The PDK used here is ASAP7 with modified .lib files: the timing, capacitance and power values were changed, while the .lef, .gds and wire RC files are unchanged. All results below are for the modified .lib, and differ from what the original PDK gives.

**config.mk**
```make
export PLATFORM = asap7
export DESIGN_NAME = arbitro_unidad_aritmetica
export DESIGN_NICKNAME = d
export VERILOG_FILES = /design/src/rtl/arbitro_unidad_aritmetica.sv
export SDC_FILE = /design/constraint.sdc
export NUM_CORES = 1
export LEC_CHECK = 0
export BC_NLDM_LIB_FILES = /design/modified/asap7sc7p5t_AO_RVT_FF_nldm_211120.lib /design/modified/asap7sc7p5t_INVBUF_RVT_FF_nldm_220122.lib /design/modified/asap7sc7p5t_OA_RVT_FF_nldm_211120.lib /design/modified/asap7sc7p5t_SIMPLE_RVT_FF_nldm_211120.lib /design/modified/asap7sc7p5t_SEQ_RVT_FF_nldm_220123.lib
export BUFFER_PORTS_ARGS = -buffer_cell BUFx4_ASAP7_75t_R
export CAP_MARGIN = 30
export CELL_PAD_IN_SITES_DETAIL_PLACEMENT = 1
export CELL_PAD_IN_SITES_GLOBAL_PLACEMENT = 2
export CORE_MARGIN = 1.2
export CORE_UTILIZATION = 30
export CORNER = BC
export CTS_CLUSTER_DIAMETER = 25
export DETAILED_ROUTE_END_ITERATION = 12
export PLACE_DENSITY = 0.78
export RECOVER_POWER = 25
export SLEW_MARGIN = 10
export SYNTH_ARGS = -nofsm -noshare
export SYNTH_HDL_FRONTEND = slang
export SYNTH_SLANG_ARGS = --single-unit
export TNS_END_PERCENT = 100
```
**constraint.sdc**
```tcl
# times in ps, capacitances in fF
create_clock -name clk -period 350 [get_ports clk]
set_clock_uncertainty 15 [all_clocks]
set_input_delay 52.5 -clock clk [delete_from_list [all_inputs] [get_ports clk]]
set_output_delay 52.5 -clock clk [all_outputs]
set_load 2 [all_outputs]
```
**src/rtl/arbitro_unidad_aritmetica.sv**
```systemverilog
// Round-robin arbiter time-sharing one arithmetic datapath between NCH filter-channel
// controllers, with a registered one-hot grant, a dead settle cycle and a hold watchdog.
module arbitro_unidad_aritmetica #(
  parameter int NCH      = 3,
  parameter int SELW     = 2,
  parameter int MAX_HOLD = 16,
  parameter int CW       = 5
) (
  input  logic            clk,
  input  logic            reset,
  input  logic [NCH-1:0]  req,
  input  logic [NCH-1:0]  rel,
  output logic [NCH-1:0]  gnt,
  output logic [SELW-1:0] sel,
  output logic            busy,
  output logic            err_timeout,
  output logic [SELW-1:0] err_ch,
  output logic [1:0]      dbg_state
);

  // Handshake: a channel raises req (level) and holds it until done; once gnt[ch] is seen
  // it owns the datapath and ends with a one-cycle rel[ch] on its last step (dropping req
  // also ends it); the watchdog revokes the grant after MAX_HOLD cycles.
  typedef enum logic [1:0] {
    IDLE  = 2'd0,
    GRANT = 2'd1,
    GAP   = 2'd2
  } state_t;

  state_t          state_q, state_d;
  logic [NCH-1:0]  gnt_q, gnt_d;
  logic [SELW-1:0] sel_q, sel_d;
  logic [SELW-1:0] rr_last_q, rr_last_d;
  logic [CW-1:0]   hold_cnt_q, hold_cnt_d;
  logic            err_timeout_q, err_timeout_d;
  logic [SELW-1:0] err_ch_q, err_ch_d;

  logic            found;
  logic [SELW-1:0] win;
  logic            req_win;
  logic            rel_win;

  // Search starts just past the last winner so a re-requesting owner yields to others.
  always_comb begin
    found = 1'b0;
    win   = rr_last_q;
    for (int i = 1; i <= NCH; i++) begin
      int k;
      k = (int'(rr_last_q) + i) % NCH;
      if (!found && req[k]) begin
        found = 1'b1;
        win   = SELW'(k);
      end
    end
  end

  always_comb begin
    req_win = 1'b0;
    rel_win = 1'b0;
    for (int i = 0; i < NCH; i++) begin
      if (sel_q == SELW'(i)) begin
        req_win = req[i];
        rel_win = rel[i];
      end
    end
  end

  always_comb begin
    state_d       = state_q;
    gnt_d         = gnt_q;
    sel_d         = sel_q;
    rr_last_d     = rr_last_q;
    hold_cnt_d    = hold_cnt_q;
    err_timeout_d = 1'b0;
    err_ch_d      = err_ch_q;
    case (state_q)
      IDLE: begin
        if (found) begin
          state_d    = GRANT;
          sel_d      = win;
          rr_last_d  = win;
          hold_cnt_d = '0;
          for (int i = 0; i < NCH; i++) begin
            gnt_d[i] = (win == SELW'(i));
          end
        end
      end
      GRANT: begin
        hold_cnt_d = hold_cnt_q + CW'(1);
        // A release in the watchdog's final cycle is a clean release, not a timeout.
        if (rel_win || !req_win) begin
          state_d = GAP;
          gnt_d   = '0;
          sel_d   = '0;
        end else if (hold_cnt_q == CW'(MAX_HOLD - 1)) begin
          state_d       = GAP;
          gnt_d         = '0;
          sel_d         = '0;
          err_timeout_d = 1'b1;
          err_ch_d      = sel_q;
        end
      end
      GAP: begin
        state_d    = IDLE;
        hold_cnt_d = '0;
      end
      default: begin
        state_d = IDLE;
        gnt_d   = '0;
        sel_d   = '0;
      end
    endcase
  end

  always_ff @(posedge clk or posedge reset) begin
    if (reset) begin
      state_q       <= IDLE;
      gnt_q         <= '0;
      sel_q         <= '0;
      rr_last_q     <= SELW'(NCH - 1);
      hold_cnt_q    <= '0;
      err_timeout_q <= 1'b0;
      err_ch_q      <= '0;
    end else begin
      state_q       <= state_d;
      gnt_q         <= gnt_d;
      sel_q         <= sel_d;
      rr_last_q     <= rr_last_d;
      hold_cnt_q    <= hold_cnt_d;
      err_timeout_q <= err_timeout_d;
      err_ch_q      <= err_ch_d;
    end
  end

  assign gnt         = gnt_q;
  assign sel         = sel_q;
  assign busy        = |gnt_q;
  assign err_timeout = err_timeout_q;
  assign err_ch      = err_ch_q;
  assign dbg_state   = state_q;

endmodule

```
**asap7_excerpts/config.mk**
```make
# Excerpt of asap7/config.mk
# A value set with ?= is a default, which the design's own settings replace.
export DONT_USE_CELLS          = *x1p*_ASAP7* *xp*_ASAP7*
export DONT_USE_CELLS          += SDF* ICG*
export IO_PLACER_H             ?= M4
export IO_PLACER_V             ?= M5
export MIN_ROUTING_LAYER       ?= M2
export MIN_CLK_ROUTING_LAYER   ?= M4
export MAX_ROUTING_LAYER       ?= M7
```
**asap7_excerpts/tech.lef**
```lef
# Excerpt of asap7/lef/asap7_tech_1x_201209.lef
LAYER M1
  TYPE ROUTING ;
  DIRECTION VERTICAL ;
  PITCH 0.036 ;
  WIDTH 0.018 ;
END M1
LAYER M2
  TYPE ROUTING ;
  DIRECTION HORIZONTAL ;
  WIDTH 0.018 ;
  PITCH 0.045 0.036 ;
END M2
LAYER M3
  TYPE ROUTING ;
  DIRECTION VERTICAL ;
  PITCH 0.036 ;
  WIDTH 0.018 ;
END M3
LAYER M4
  TYPE ROUTING ;
  DIRECTION HORIZONTAL ;
  PITCH 0.048 ;
  WIDTH 0.024 ;
END M4
LAYER M5
  TYPE ROUTING ;
  DIRECTION VERTICAL ;
  PITCH 0.048 ;
  WIDTH 0.024 ;
END M5
LAYER M6
  TYPE ROUTING ;
  DIRECTION HORIZONTAL ;
  PITCH 0.064 ;
  WIDTH 0.032 ;
END M6
LAYER M7
  TYPE ROUTING ;
  DIRECTION VERTICAL ;
  PITCH 0.064 ;
  WIDTH 0.032 ;
  TYPE ROUTING ;
  DIRECTION VERTICAL ;
END M7
# Excerpt of asap7/lef/asap7sc7p5t_28_R_1x_220121a.lef
SITE asap7sc7p5t
  CLASS CORE ;
  SIZE 0.054 BY 0.270 ;
END asap7sc7p5t
```
**asap7_excerpts/setRC.tcl**
```tcl
# Excerpt of asap7/setRC.tcl
# Resistance in kohm and capacitance in fF, per um of wire. Final timing uses extracted values instead.
set_layer_rc -layer M2 -resistance 4.62311E-02 -capacitance 1.84542E-01
set_layer_rc -layer M3 -resistance 3.63251E-02 -capacitance 1.53955E-01
set_layer_rc -layer M4 -resistance 2.03083E-02 -capacitance 1.89434E-01
set_layer_rc -layer M5 -resistance 1.93005E-02 -capacitance 1.71593E-01
set_layer_rc -layer M6 -resistance 1.18619E-02 -capacitance 1.76146E-01
set_layer_rc -layer M7 -resistance 1.25311E-02 -capacitance 1.47030E-01
set_wire_rc -signal -resistance 3.23151E-02 -capacitance 1.73323E-01
set_wire_rc -clock -resistance 5.13971E-02 -capacitance 1.44549E-01
```
**asap7_excerpts/modified/cells.lib**
```liberty
/* Modified .lib (not the original ASAP7 values) */
/* An excerpt, not the whole library; the values are the modified ones that the flow read. Cells:
   for some kinds of gate, the type with the most instances after synthesis. It also covers part of
   the worst setup path after synthesis. Delay tables are given for some arcs of that path, cut to
   the rows and columns near its slews and loads. Of an arc's conditions, only those that set its
   delay on the path are kept. Further tables are examples, with their first few index points only.
   All files have the units and conditions of the first. Everything else is left out. */
/* /design/modified/asap7sc7p5t_AO_RVT_FF_nldm_211120.lib (modified) */
library (asap7sc7p5t_AO_RVT_FF_nldm_211120) {
  delay_model : table_lookup;
  capacitive_load_unit (1,ff);
  leakage_power_unit : "1pW";
  time_unit : "1ps";
  voltage_unit : "1V";
  nom_voltage : 0.77;
  lu_table_template (delay_template_7x7_x1) {
    variable_1 : input_net_transition;
    variable_2 : total_output_net_capacitance;
  }
  cell (AO21x2_ASAP7_75t_R) {
    area : 0.10206;
    pin (Y) {
      direction : output;
      function : "(A1 * A2) + (B)";
      timing () {
        related_pin : "B";
        timing_sense : positive_unate;
        timing_type : combinational;
        when : "(!A1 * !A2)";
        cell_rise (delay_template_7x7_x1) {
          index_1 ("5, 10, 20");
          index_2 ("1.44, 2.88");
          values ( \
            "13.3307, 15.8186", \
            "15.0568, 17.5329", \
            "18.0826, 20.5457" \
          );
        }
      }
    }
    pin (A1) {
      direction : input;
      capacitance : 0.656813;
    }
    pin (A2) {
      direction : input;
      capacitance : 0.673691;
    }
    pin (B) {
      direction : input;
      capacitance : 0.67396;
    }
  }
  cell (AO32x1_ASAP7_75t_R) {
    area : 0.11664;
    leakage_power () {
      value : 181.55;
    }
    pin (Y) {
      direction : output;
      function : "(A1 * A2 * A3) + (B1 * B2)";
    }
    pin (A1) {
      direction : input;
      capacitance : 0.589289;
    }
    pin (A2) {
      direction : input;
      capacitance : 0.497921;
    }
    pin (A3) {
      direction : input;
      capacitance : 0.548495;
    }
    pin (B1) {
      direction : input;
      capacitance : 0.515064;
    }
    pin (B2) {
      direction : input;
      capacitance : 0.469674;
    }
  }
}
/* /design/modified/asap7sc7p5t_INVBUF_RVT_FF_nldm_220122.lib (modified) */
library (asap7sc7p5t_INVBUF_RVT_FF_nldm_211120) {
  lu_table_template (delay_template_7x7_x1) {
    variable_1 : input_net_transition;
    variable_2 : total_output_net_capacitance;
  }
  power_lut_template (power_template_7x7_x1) {
    variable_1 : input_transition_time;
    variable_2 : total_output_net_capacitance;
  }
  cell (BUFx6f_ASAP7_75t_R) {
    area : 0.1458;
    leakage_power () {
      value : 292.242;
    }
    pin (Y) {
      direction : output;
      function : "A";
      timing () {
        related_pin : "A";
        timing_sense : positive_unate;
        timing_type : combinational;
        cell_fall (delay_template_7x7_x1) {
          index_1 ("5, 10, 20");
          index_2 ("5.76, 11.52, 23.04");
          values ( \
            "18.8761, 22.7679, 29.6718", \
            "21.2774, 25.1979, 32.0879", \
            "25.6803, 29.5289, 36.415" \
          );
        }
      }
    }
    pin (A) {
      direction : input;
      capacitance : 1.2665;
    }
  }
  cell (INVx1_ASAP7_75t_R) {
    area : 0.04374;
    leakage_power () {
      value : 76.3219;
    }
    pin (Y) {
      direction : output;
      function : "!A";
      timing () {
        related_pin : "A";
        timing_sense : negative_unate;
        timing_type : combinational;
        cell_rise (delay_template_7x7_x1) {
          index_1 ("5, 10, 20");
          index_2 ("0.72, 1.44, 2.88");
          values ( \
            "6.641, 9.16615, 14.1108", \
            "8.53086, 11.3164, 16.2388", \
            "11.2054, 14.9054, 20.7358" \
          );
        }
      }
      internal_power () {
        related_pin : "A";
        rise_power (power_template_7x7_x1) {
          index_1 ("5, 10");
          index_2 ("0.72, 1.44, 2.88");
          values ( \
            "0.252905, 0.260468, 0.266675", \
            "0.243504, 0.248056, 0.252663" \
          );
        }
      }
    }
    pin (A) {
      direction : input;
      capacitance : 0.690553;
    }
  }
}
/* /design/modified/asap7sc7p5t_OA_RVT_FF_nldm_211120.lib (modified) */
library (asap7sc7p5t_OA_RVT_FF_nldm_211120) {
  lu_table_template (delay_template_7x7_x1) {
    variable_1 : input_net_transition;
    variable_2 : total_output_net_capacitance;
  }
  power_lut_template (power_template_7x7_x1) {
    variable_1 : input_transition_time;
    variable_2 : total_output_net_capacitance;
  }
  cell (OA211x2_ASAP7_75t_R) {
    area : 0.11664;
    pin (Y) {
      direction : output;
      function : "(A1 * B * C) + (A2 * B * C)";
      timing () {
        related_pin : "C";
        timing_sense : positive_unate;
        timing_type : combinational;
        when : "(A1 * A2 * B)";
        cell_fall (delay_template_7x7_x1) {
          index_1 ("20, 40, 80");
          index_2 ("1.44, 2.88");
          values ( \
            "31.3123, 34.1764", \
            "38.2651, 41.1312", \
            "50.0829, 53.1324" \
          );
        }
      }
    }
    pin (A1) {
      direction : input;
      capacitance : 0.768456;
    }
    pin (A2) {
      direction : input;
      capacitance : 0.809995;
    }
    pin (B) {
      direction : input;
      capacitance : 0.620564;
    }
    pin (C) {
      direction : input;
      capacitance : 0.635111;
    }
  }
  cell (OAI21x1_ASAP7_75t_R) {
    area : 0.11664;
    leakage_power () {
      value : 172.16;
    }
    pin (Y) {
      direction : output;
      function : "(!A1 * !A2) + (!B)";
      internal_power () {
        related_pin : "B";
        when : "(!A1 * A2)";
        rise_power (power_template_7x7_x1) {
          index_1 ("5, 10, 20");
          index_2 ("0.72, 1.44");
          values ( \
            "0.59628, 0.60781", \
            "0.582467, 0.589424", \
            "0.582632, 0.587912" \
          );
        }
      }
    }
    pin (A1) {
      direction : input;
      capacitance : 1.75968;
    }
    pin (A2) {
      direction : input;
      capacitance : 1.53207;
    }
    pin (B) {
      direction : input;
      capacitance : 1.95802;
    }
  }
}
/* /design/modified/asap7sc7p5t_SIMPLE_RVT_FF_nldm_211120.lib (modified) */
library (asap7sc7p5t_SIMPLE_RVT_FF_nldm_250407) {
  lu_table_template (delay_template_7x7) {
    variable_1 : input_net_transition;
    variable_2 : total_output_net_capacitance;
  }
  cell (AND3x1_ASAP7_75t_R) {
    area : 0.08748;
    cell_leakage_power : 119.937;
    leakage_power () {
      value : 119.937;
    }
    pin (Y) {
      direction : output;
      function : "(A * B * C)";
      timing () {
        related_pin : "A";
        timing_sense : positive_unate;
        timing_type : combinational;
        cell_rise (delay_template_7x7) {
          index_1 ("5, 10");
          index_2 ("0.72, 1.44, 2.88");
          values ( \
            "14.7516, 17.1492, 21.2431", \
            "15.9277, 18.3119, 22.3994" \
          );
        }
      }
    }
    pin (A) {
      direction : input;
      capacitance : 0.868918;
    }
    pin (B) {
      direction : input;
      capacitance : 0.814555;
    }
    pin (C) {
      direction : input;
      capacitance : 0.858405;
    }
  }
  cell (MAJx2_ASAP7_75t_R) {
    area : 0.13122;
    cell_leakage_power : 255.499;
    leakage_power () {
      value : 255.499;
    }
    pin (Y) {
      direction : output;
      function : "(A * B) + (A * C) + (B * C)";
      timing () {
        related_pin : "A";
        timing_sense : positive_unate;
        timing_type : combinational;
        cell_rise (delay_template_7x7) {
          index_1 ("5, 10, 20");
          index_2 ("1.44, 2.88, 5.76");
          values ( \
            "25.6211, 29.585, 36.3661", \
            "27.8478, 31.8056, 38.5702", \
            "32.2527, 36.1987, 42.9476" \
          );
        }
      }
    }
    pin (A) {
      direction : input;
      capacitance : 0.798708;
    }
    pin (B) {
      direction : input;
      capacitance : 1.51335;
    }
    pin (C) {
      direction : input;
      capacitance : 1.30324;
    }
  }
  cell (NAND2x1_ASAP7_75t_R) {
    area : 0.08748;
    cell_leakage_power : 139.474;
    leakage_power () {
      value : 139.474;
    }
    pin (Y) {
      direction : output;
      function : "(!A) + (!B)";
      timing () {
        related_pin : "A";
        timing_sense : negative_unate;
        timing_type : combinational;
        cell_rise (delay_template_7x7) {
          index_1 ("5, 10");
          index_2 ("0.72, 1.44");
          values ( \
            "7.21209, 9.0742", \
            "8.7364, 10.6096" \
          );
        }
      }
    }
    pin (A) {
      direction : input;
      capacitance : 1.49978;
    }
    pin (B) {
      direction : input;
      capacitance : 1.50196;
    }
  }
  cell (NOR2x1_ASAP7_75t_R) {
    area : 0.08748;
    cell_leakage_power : 71.5617;
    leakage_power () {
      value : 71.5617;
    }
    pin (Y) {
      direction : output;
      function : "(!A * !B)";
      timing () {
        related_pin : "B";
        timing_sense : negative_unate;
        timing_type : combinational;
        cell_rise (delay_template_7x7) {
          index_1 ("5, 10, 20, 40");
          index_2 ("0.72, 1.44");
          values ( \
            "7.34684, 9.76052", \
            "9.04142, 11.599", \
            "11.2161, 14.6401", \
            "14.1295, 18.5801" \
          );
        }
      }
    }
    pin (A) {
      direction : input;
      capacitance : 1.31822;
    }
    pin (B) {
      direction : input;
      capacitance : 1.33607;
    }
  }
  cell (OR3x1_ASAP7_75t_R) {
    area : 0.08748;
    cell_leakage_power : 117.947;
    leakage_power () {
      value : 117.947;
    }
    pin (Y) {
      direction : output;
      function : "(A) + (B) + (C)";
    }
    pin (A) {
      direction : input;
      capacitance : 0.751749;
    }
    pin (B) {
      direction : input;
      capacitance : 0.705165;
    }
    pin (C) {
      direction : input;
      capacitance : 0.743208;
    }
  }
  cell (OR5x1_ASAP7_75t_R) {
    area : 0.11664;
    pin (Y) {
      direction : output;
      function : "(A) + (B) + (C) + (D) + (E)";
      timing () {
        related_pin : "D";
        timing_sense : positive_unate;
        timing_type : combinational;
        cell_fall (delay_template_7x7) {
          index_1 ("5, 10, 20, 40");
          index_2 ("0.72, 1.44, 2.88");
          values ( \
            "30.7052, 33.8483, 38.9537", \
            "31.6293, 34.7741, 39.8665", \
            "33.2661, 36.4108, 41.5003", \
            "36.0282, 39.2015, 44.3191" \
          );
        }
      }
    }
    pin (A) {
      direction : input;
      capacitance : 0.652441;
    }
    pin (B) {
      direction : input;
      capacitance : 0.60085;
    }
    pin (C) {
      direction : input;
      capacitance : 0.598545;
    }
    pin (D) {
      direction : input;
      capacitance : 0.599012;
    }
    pin (E) {
      direction : input;
      capacitance : 0.645896;
    }
  }
  cell (TIEHIx1_ASAP7_75t_R) {
    area : 0.04374;
    cell_leakage_power : 1.22808;
    leakage_power () {
      value : 1.22808;
    }
    pin (H) {
      direction : output;
      function : "1";
    }
  }
  cell (XOR2x2_ASAP7_75t_R) {
    area : 0.16038;
    cell_leakage_power : 249.198;
    leakage_power () {
      value : 249.198;
    }
    pin (Y) {
      direction : output;
      function : "(A * !B) + (!A * B)";
      timing () {
        related_pin : "A";
        timing_sense : non_unate;
        timing_type : combinational;
        cell_rise (delay_template_7x7) {
          index_1 ("5, 10");
          index_2 ("1.44, 2.88");
          values ( \
            "21.3585, 23.7489", \
            "22.7152, 25.1094" \
          );
        }
      }
    }
    pin (A) {
      direction : input;
      capacitance : 1.13524;
    }
    pin (B) {
      direction : input;
      capacitance : 1.23318;
    }
  }
}
/* /design/modified/asap7sc7p5t_SEQ_RVT_FF_nldm_220123.lib (modified) */
library (asap7sc7p5t_SEQ_RVT_FF_nldm_220123) {
  lu_table_template (delay_template_7x7) {
    variable_1 : input_net_transition;
    variable_2 : total_output_net_capacitance;
  }
  power_lut_template (passive_power_template_7x1) {
    variable_1 : input_transition_time;
  }
  cell (DFFASRHQNx1_ASAP7_75t_R) {
    area : 0.37908;
    leakage_power () {
      value : 427.103;
    }
    pin (QN) {
      direction : output;
      function : "IQN";
      timing () {
        related_pin : "CLK";
        timing_sense : non_unate;
        timing_type : rising_edge;
        cell_fall (delay_template_7x7) {
          index_1 ("5, 10");
          index_2 ("2.88, 5.76, 11.52, 23.04");
          values ( \
            "79.4862, 95.8628, 122.274, 169.419", \
            "82.1007, 98.4723, 124.882, 171.987" \
          );
        }
      }
    }
    pin (CLK) {
      direction : input;
      capacitance : 0.4629;
      internal_power () {
        when : "(!D * !RESETN * !SETN * !QN)";
        rise_power (passive_power_template_7x1) {
          index_1 ("5, 10");
          values ( \
            "0.585375, 0.576905" \
          );
        }
      }
    }
    pin (D) {
      direction : input;
      capacitance : 0.573555;
    }
    pin (RESETN) {
      direction : input;
      capacitance : 0.738676;
    }
    pin (SETN) {
      direction : input;
      capacitance : 1.0713;
    }
    ff (IQN,IQNN) {
      clear : "!SETN";
      clocked_on : "CLK";
      next_state : "!D";
      preset : "!RESETN";
    }
  }
}
```
# results with the modified .lib
=== Word-level counts from Yosys, hierarchy flattened ===
Index checks and enable logic that the tools add are counted.

* Flip-flop bits (word level): 17
* Input port bits: 8
* Word-level logic and storage cells: 82

* Add/subtract/negate cells: 4
* Divide/modulo/power cells: 3
* Order comparisons: 3
* Equal/unequal tests: 9
* Multiplexer cells: 38
* Bitwise operators: 2
* Reduce and logical (&&, ||, !) cells: 16

{| class="wikitable"
|+ Operators by type and width
! kind !! number
|-
| 32-bit by 4-bit < comparator with 1-bit output (second input constant) || 3
|-
| 32-bit by 3-bit modulo with 32-bit output (second input constant) || 3
|-
| 1-bit two-way mux || 18
|-
| 2-bit two-way mux || 9
|-
| 5-bit case mux with 3 select lines || 1
|-
| 3-bit two-way mux || 3
|-
| 3-bit case mux with 3 select lines || 1
|-
| 2-bit by 2-bit adder with 3-bit output (second input constant) || 2
|-
| 1-bit binary-select mux with 2-bit select || 3
|-
| 2-bit by 1-bit equality test with 1-bit output (second input constant) || 3
|-
| 2-bit equality test (second input constant) || 3
|-
| 2-bit logical NOT || 3
|-
| 2-bit case mux with 3 select lines || 1
|-
| 2-bit AND reduction || 3
|-
| 3-bit AND reduction || 2
|-
| 5-bit by 1-bit adder with 5-bit output (second input constant) || 1
|-
| 5-bit by 4-bit equality test with 1-bit output (second input constant) || 1
|-
| 5-bit two-way mux || 1
|-
| 2-bit case mux with 2 select lines || 1
|-
| 2-bit by 1-bit adder with 3-bit output (second input constant) || 1
|-
| 1-bit logical NOT || 3
|-
| 3-bit inequality test (second input constant) || 1
|-
| 3-bit nonzero test || 1
|-
| 3-bit OR reduction || 1
|-
| 4 further kinds || 6
|}

=== Logic depth before layout (Yosys ltp) ===
* Depth in word-level cells: 15
* Gate-level depth with buffers: 7

=== Worst setup path before layout ===
Ideal clock, no wire load.

* Path kind: reg-to-reg
* Start: register sel_q[1], in the netlist sel[1]
* End: register gnt_q[0], in the netlist gnt[0]
* Setup time: 25.0 ps
* Data arrival time: 245.6 ps
* Data required time: 310.0 ps
* Path slack: 64.4 ps
* Stages on the path, launching flop included: 7
* Clock period less this slack: 285.6 ps
* Cells stage by stage: DFFASRHQNx1 OA211x2 OR5x1 OA21x2 BUFx6f NOR2x1 AO21x2

* Word-level cells in the longest chain between the ends: 8
* Elaborated cells between the ends (all ways): 15
* Classes of those cells: eq/ne (3); mux (8); reduce/logical (4)

{| class="wikitable"
|+ Ends and longest elaborated chain
! what !! RTL line !! source
|-
| from (decl) || 32 || <nowiki>logic [SELW-1:0] sel_q, sel_d;</nowiki>
|-
| from (signal assigned) || 127 || <nowiki>sel_q <= sel_d;</nowiki>
|-
| 2-bit logical NOT || 61 || <nowiki>if (sel_q == SELW'(i)) begin</nowiki>
|-
| 1-bit two-way mux (3 in a row) || 61 ||
|-
| 1-bit logical NOT || 91 || <nowiki>if (rel_win || !req_win) begin</nowiki>
|-
| 1-bit logical OR (*) || 91 ||
|-
| 3-bit inequality test (no line) / 3-bit two-way mux (equally long branches) || n/a ||
|-
| 3-bit AND reduction (no line) / 3-bit case mux with 3 select lines (equally long branches) || n/a ||
|-
| to (signal assigned) || 126 || <nowiki>gnt_q <= gnt_d;</nowiki>
|-
| to (decl) || 31 || <nowiki>logic [NCH-1:0] gnt_q, gnt_d;</nowiki>
|}

Every way passes the cells marked *; elsewhere a longest branch is shown, timed or not.
A chain may end at the register's enable or synchronous reset.

=== Final worst setup path ===
* Start: register sel_q[1], in the netlist sel[1]
* End: register err_ch_q[1], in the netlist err_ch[1]

* Word-level cells in the longest chain between the ends: 8
* Elaborated cells between the ends (all ways): 13
* Classes of those cells: eq/ne (2); mux (6); bitwise (1); reduce/logical (4)

{| class="wikitable"
|+ Ends and longest elaborated chain
! what !! RTL line !! source
|-
| 2-bit logical NOT || 61 ||
|-
| 1-bit two-way mux (3 in a row) || 61 ||
|-
| 1-bit logical NOT || 91 ||
|-
| 1-bit logical OR || 91 ||
|-
| 1-bit NOT (no line) || n/a ||
|-
| 3-bit AND reduction (no line) || n/a ||
|-
| to (signal assigned) || 131 || <nowiki>err_ch_q <= err_ch_d;</nowiki>
|-
| to (decl) || 36 || <nowiki>logic [SELW-1:0] err_ch_q, err_ch_d;</nowiki>
|}

Parallel ways exist; a longest one is shown, timed or not.

=== The excerpt's cells in the synthesized netlist ===
{| class="wikitable"
|+ Instances and area
! library cell !! number !! area (um2)
|-
| DFFASRHQNx1 || 17 || 6.444
|-
| INVx1 || 14 || 0.612
|-
| OAI21x1 || 7 || 0.816
|-
| OR3x1 || 7 || 0.612
|-
| AND3x1 || 5 || 0.437
|-
| NAND2x1 || 5 || 0.437
|-
| NOR2x1 || 5 || 0.437
|-
| AO32x1 || 3 || 0.350
|-
| BUFx6f || 2 || 0.292
|-
| XOR2x2 || 1 || 0.160
|-
| MAJx2 || 1 || 0.131
|-
| OA211x2 || 1 || 0.117
|-
| OR5x1 || 1 || 0.117
|-
| AO21x2 || 1 || 0.102
|-
| TIEHIx1 || 1 || 0.044
|-
| other types (18) || 33 || 3.470
|-
| all cells || 104 || 14.580
|}

=== Worst setup path after synthesis, arc by arc ===
Ideal clock, no wire load.

* Path kind: reg-to-reg
* Clock arrival at the launching flip-flop: 0.0 ps

{| class="wikitable"
|+ Arcs
! library cell !! timing arc !! edge in and out !! input transition (ps) !! fanout !! load capacitance (fF) !! cell delay (ps) !! output arrival (ps)
|-
| DFFASRHQNx1 || CLK->QN || rise->fall || 0.0 || 4 || 5.79 || 93.4 || 93.4
|-
| OA211x2 || C->Y || fall->fall || 69.1 || 2 || 1.32 || 46.6 || 140.0
|-
| OR5x1 || D->Y || fall->fall || 12.1 || 3 || 2.30 || 38.2 || 178.2
|-
| OA21x2 || A2->Y || fall->fall || 19.5 || 1 || 1.26 || 20.4 || 198.6
|-
| BUFx6f || A->Y || fall->fall || 7.9 || 6 || 8.11 || 21.9 || 220.5
|-
| NOR2x1 || B->Y || fall->rise || 14.6 || 1 || 0.67 || 9.8 || 230.3
|-
| AO21x2 || B->Y || rise->rise || 15.9 || 1 || 0.57 || 15.4 || 245.6
|}

* Data arrival time: 245.6 ps
* Data required time: 310.0 ps
* Path slack: 64.4 ps

# results with the modified .lib
==> results.tsv <==
metric	value	unit
status	completed	
remaining antenna violation count	0	
postcts setup bufs	0	
final net count	150	
clock power share	10.2	%
vias in the first global route	1051	
clock sink count	17	
Yosys Warn Count	1	
Comb power frac	53.3	%
sequential power share	36.4	%
Worst Reg-to-Reg Cells	5	
gr usage total	4.54	%
hold_ws	12.7	ps
# rows	25	
Slowest-stage cell, CP	DFFASRHQNx1	
maxcap violations	0	
Die W	9.37	µm
critical path class	flip-flop to flip-flop	
Root Buffer Master	BUFx2	
wire length per cell	1.53	µm
Switching Fraction	32.3	%
share of layout cells above drive strength 1	36.2	%
Mapped Avg Cell Area	0.140	µm²
peak supply drop	3.33	mV
R2R Path Start	sel[1]$_DFFE_PP0P_	
Num CTS Buffers	3	
Crit. End Element	flip-flop	
Pwr Density	26500	nW/µm²
#FFs+latches synth	17	
Internal	0.000333	W
Final min period	296	ps
synthesized area	14.6	µm²
CTS clock-pin slew for the worst setup and hold paths	30	ps
Top delay family on crit path	flip-flops	
synthesized instance count	104	
Seq/Total Area, Yosys	44.2	%
actual slew at the worst max-slew pin	81.2	ps
CTS H-Tree Depth	1	
maximum number of pins on one net before global-route repair	18	
Synth cell types	33	
total gr overflow	0	
cells along the critical path	OA211x2 -> OR5x1 -> OR4x2 -> NAND2x1 -> OA21x2	
Ant. Diodes	0	
dpl cells	187	
Core Region	46.7	µm²
1st-pass router iterations	2	
commonest non-fill, non-tap cells in the layout	18 x BUFx4, 17 x DFFASRHQNx1, 17 x TIEHIx1	
Setup TNS	0	ps
sw power	0.000159	W
Leakage Power	15.6	nW
final wirelength	293	µm
P&R area growth vs syn	27.2	%
Initial DRC Count	20	
Fin. Hold Viols	0	
Post-Layout Cell Count	191	
Die H	9.37	µm
Buffers & Inverters on Critical Path	0	
Slew HR	74.6	%
first-pass GRT wire length	515	µm
Remaining DRCs	0	
Port Buf Inserts	18	
io pins	19	
Starting Density	31.3	%
post-layout util	39.8	%
crit-path max FO	4	
Crit path largest cell delay	109	ps
Setup-failing EPs final	0	
Reg2Reg Setup Slack	54	ps
cts hold-fix bufs	0	
Final Wtd Congestion	0.503	
worst hold path class	input pin to async pin	
RSZ-0062 raised after global routing	no	
fin. max-slew vios	0	
Fill cells	294	
routed via count	1027	
Tcrit/Tclk final	84.7	%
Critical Path RT	366	ps
die footprint	87.8	µm²
DRT M2 WL	118	µm
CP Launch Type	flip-flop	
M4 routed WL	14	µm
Vias/cell	5.38	
CTS tree	done	
dpl hpwl	236	µm
worst-case clock buffer depth	2	
r2r endpoint	err_ch[1]$_DFFE_PP0P_	
Worst-Skew Late Latency	47	ps
commonest non-fill, non-tap cell in the layout	BUFx4	
cts repair resizes	0	
DR WL M3	147	µm
WP data arrival	313	ps
Fmax achieved	3.37	GHz
[layer usage]
metal / part of all wire [%] / up-vias / global-route usage, %
M7: 0 / - / 0
M6: 0 / 0 / 0
M5: 4.8 / 0 / 1.89
M4: 4.8 / 15 / 1.12
M3: 50 / 40 / 9.37
M2: 40 / 566 / 9.59
M1: - / 406 / -
[cell families (layout without fill, tap and decap cells)]
kind of cell / count (synthesis) / in the layout / share of synthesized area [%]
flip-flops: 17 / 17 / 44.2
AO/OA/AOI/OAI: 24 / 24 / 18.2
other: 1 / 17 / 0.300
XOR/XNOR: 1 / 1 / 1.10
buffers and inverters: 24 / 45 / 11.4
AND/OR/NAND/NOR: 36 / 36 / 23.9
adder cells (fa/ha/maj): 1 / 1 / 0.900
[power by group through the flow]
stage,registers [W],clock network (W),logic [W]
after floorplan,0.000175,0,0.000227
after global placement,0.000182,0,0.000263
after detailed placement,0.000183,0,0.000264
after CTS,0.000180,0.0000510,0.000264
after global routing,0.000181,0.0000540,0.000275
final,0.000179,0.0000503,0.000263
[cells in the mapped netlist (all sizes together)]
cell / n / area, µm²
INV: 19 / 1.01
DFFASRHQN: 17 / 6.44
OR3: 9 / 0.846
OA21: 7 / 0.714
OAI21: 7 / 0.816
AND3: 5 / 0.437
BUF: 5 / 0.656
NAND2: 5 / 0.437
NOR2: 5 / 0.437
OR2: 5 / 0.467
AO21: 4 / 0.365
AO32: 3 / 0.350
OR4: 3 / 0.321
NOR3: 2 / 0.321
AND4: 1 / 0.102
MAJ: 1 / 0.131
OA211: 1 / 0.117
OA33: 1 / 0.146
OAI22: 1 / 0.146
OR5: 1 / 0.117
TIEHI: 1 / 0.0437
XOR2: 1 / 0.160
[layout make-up]
type | instances | area, µm² | area share (%)
Clock buffer | 4 | 0.292 | 1.57
Timing Repair Buffer | 22 | 2.17 | 11.7
Tap cell | 50 | 1.46 | 7.86
Sequential cell | 17 | 6.44 | 34.7
Tie cell | 17 | 0.744 | 4.01
Inverter | 19 | 1.01 | 5.42
Multi-Input combinational cell | 62 | 6.43 | 34.7
[registers in the layout, indices dropped and copies added, names as in the netlist]
name         cells
rr_last_q        2
err_timeout      1
dbg_state        2
sel              2
hold_cnt_q       5
err_ch           2
gnt              3
[per-stage QoR]
stage | cell area (µm²) | power [W] | setup WS, ps
3_3_place_gp | 18.3 | 0.000445 | 60.9
3_5_place_dp | 18.3 | 0.000447 | 57.3
2_1_floorplan | 15.3 | 0.000401 | 64.4
5_1_grt | 18.5 | 0.000510 | 46.1
6_report | 18.5 | 0.000492 | 53.6
4_1_cts | 18.6 | 0.000495 | 53.4
[worst max path at each step]
| stage | to | slack, ps | from | depth (start not counted) |
|---|---|---|---|---|
| CTS | err_ch[1]$_DFFE_PP0P_ | 53 | sel[1]$_DFFE_PP0P_ | 5 |
| global route | err_ch[1]$_DFFE_PP0P_ | 46 | sel[1]$_DFFE_PP0P_ | 5 |
| finish | err_ch[1]$_DFFE_PP0P_ | 54 | sel[1]$_DFFE_PP0P_ | 5 |
| global placement | err_ch[0]$_DFFE_PP0P_ | 61 | sel[1]$_DFFE_PP0P_ | 5 |
| detailed placement | err_ch[1]$_DFFE_PP0P_ | 57 | sel[1]$_DFFE_PP0P_ | 5 |
| floorplan | gnt[0]$_DFFE_PP0P_ | 64 | sel[1]$_DFFE_PP0P_ | 6 |
[tightest hold or removal path: cells and delay by family]
family                 cells  cell delay (ps)
buffers and inverters      3               73
Power figures use the tool's default switching activity.
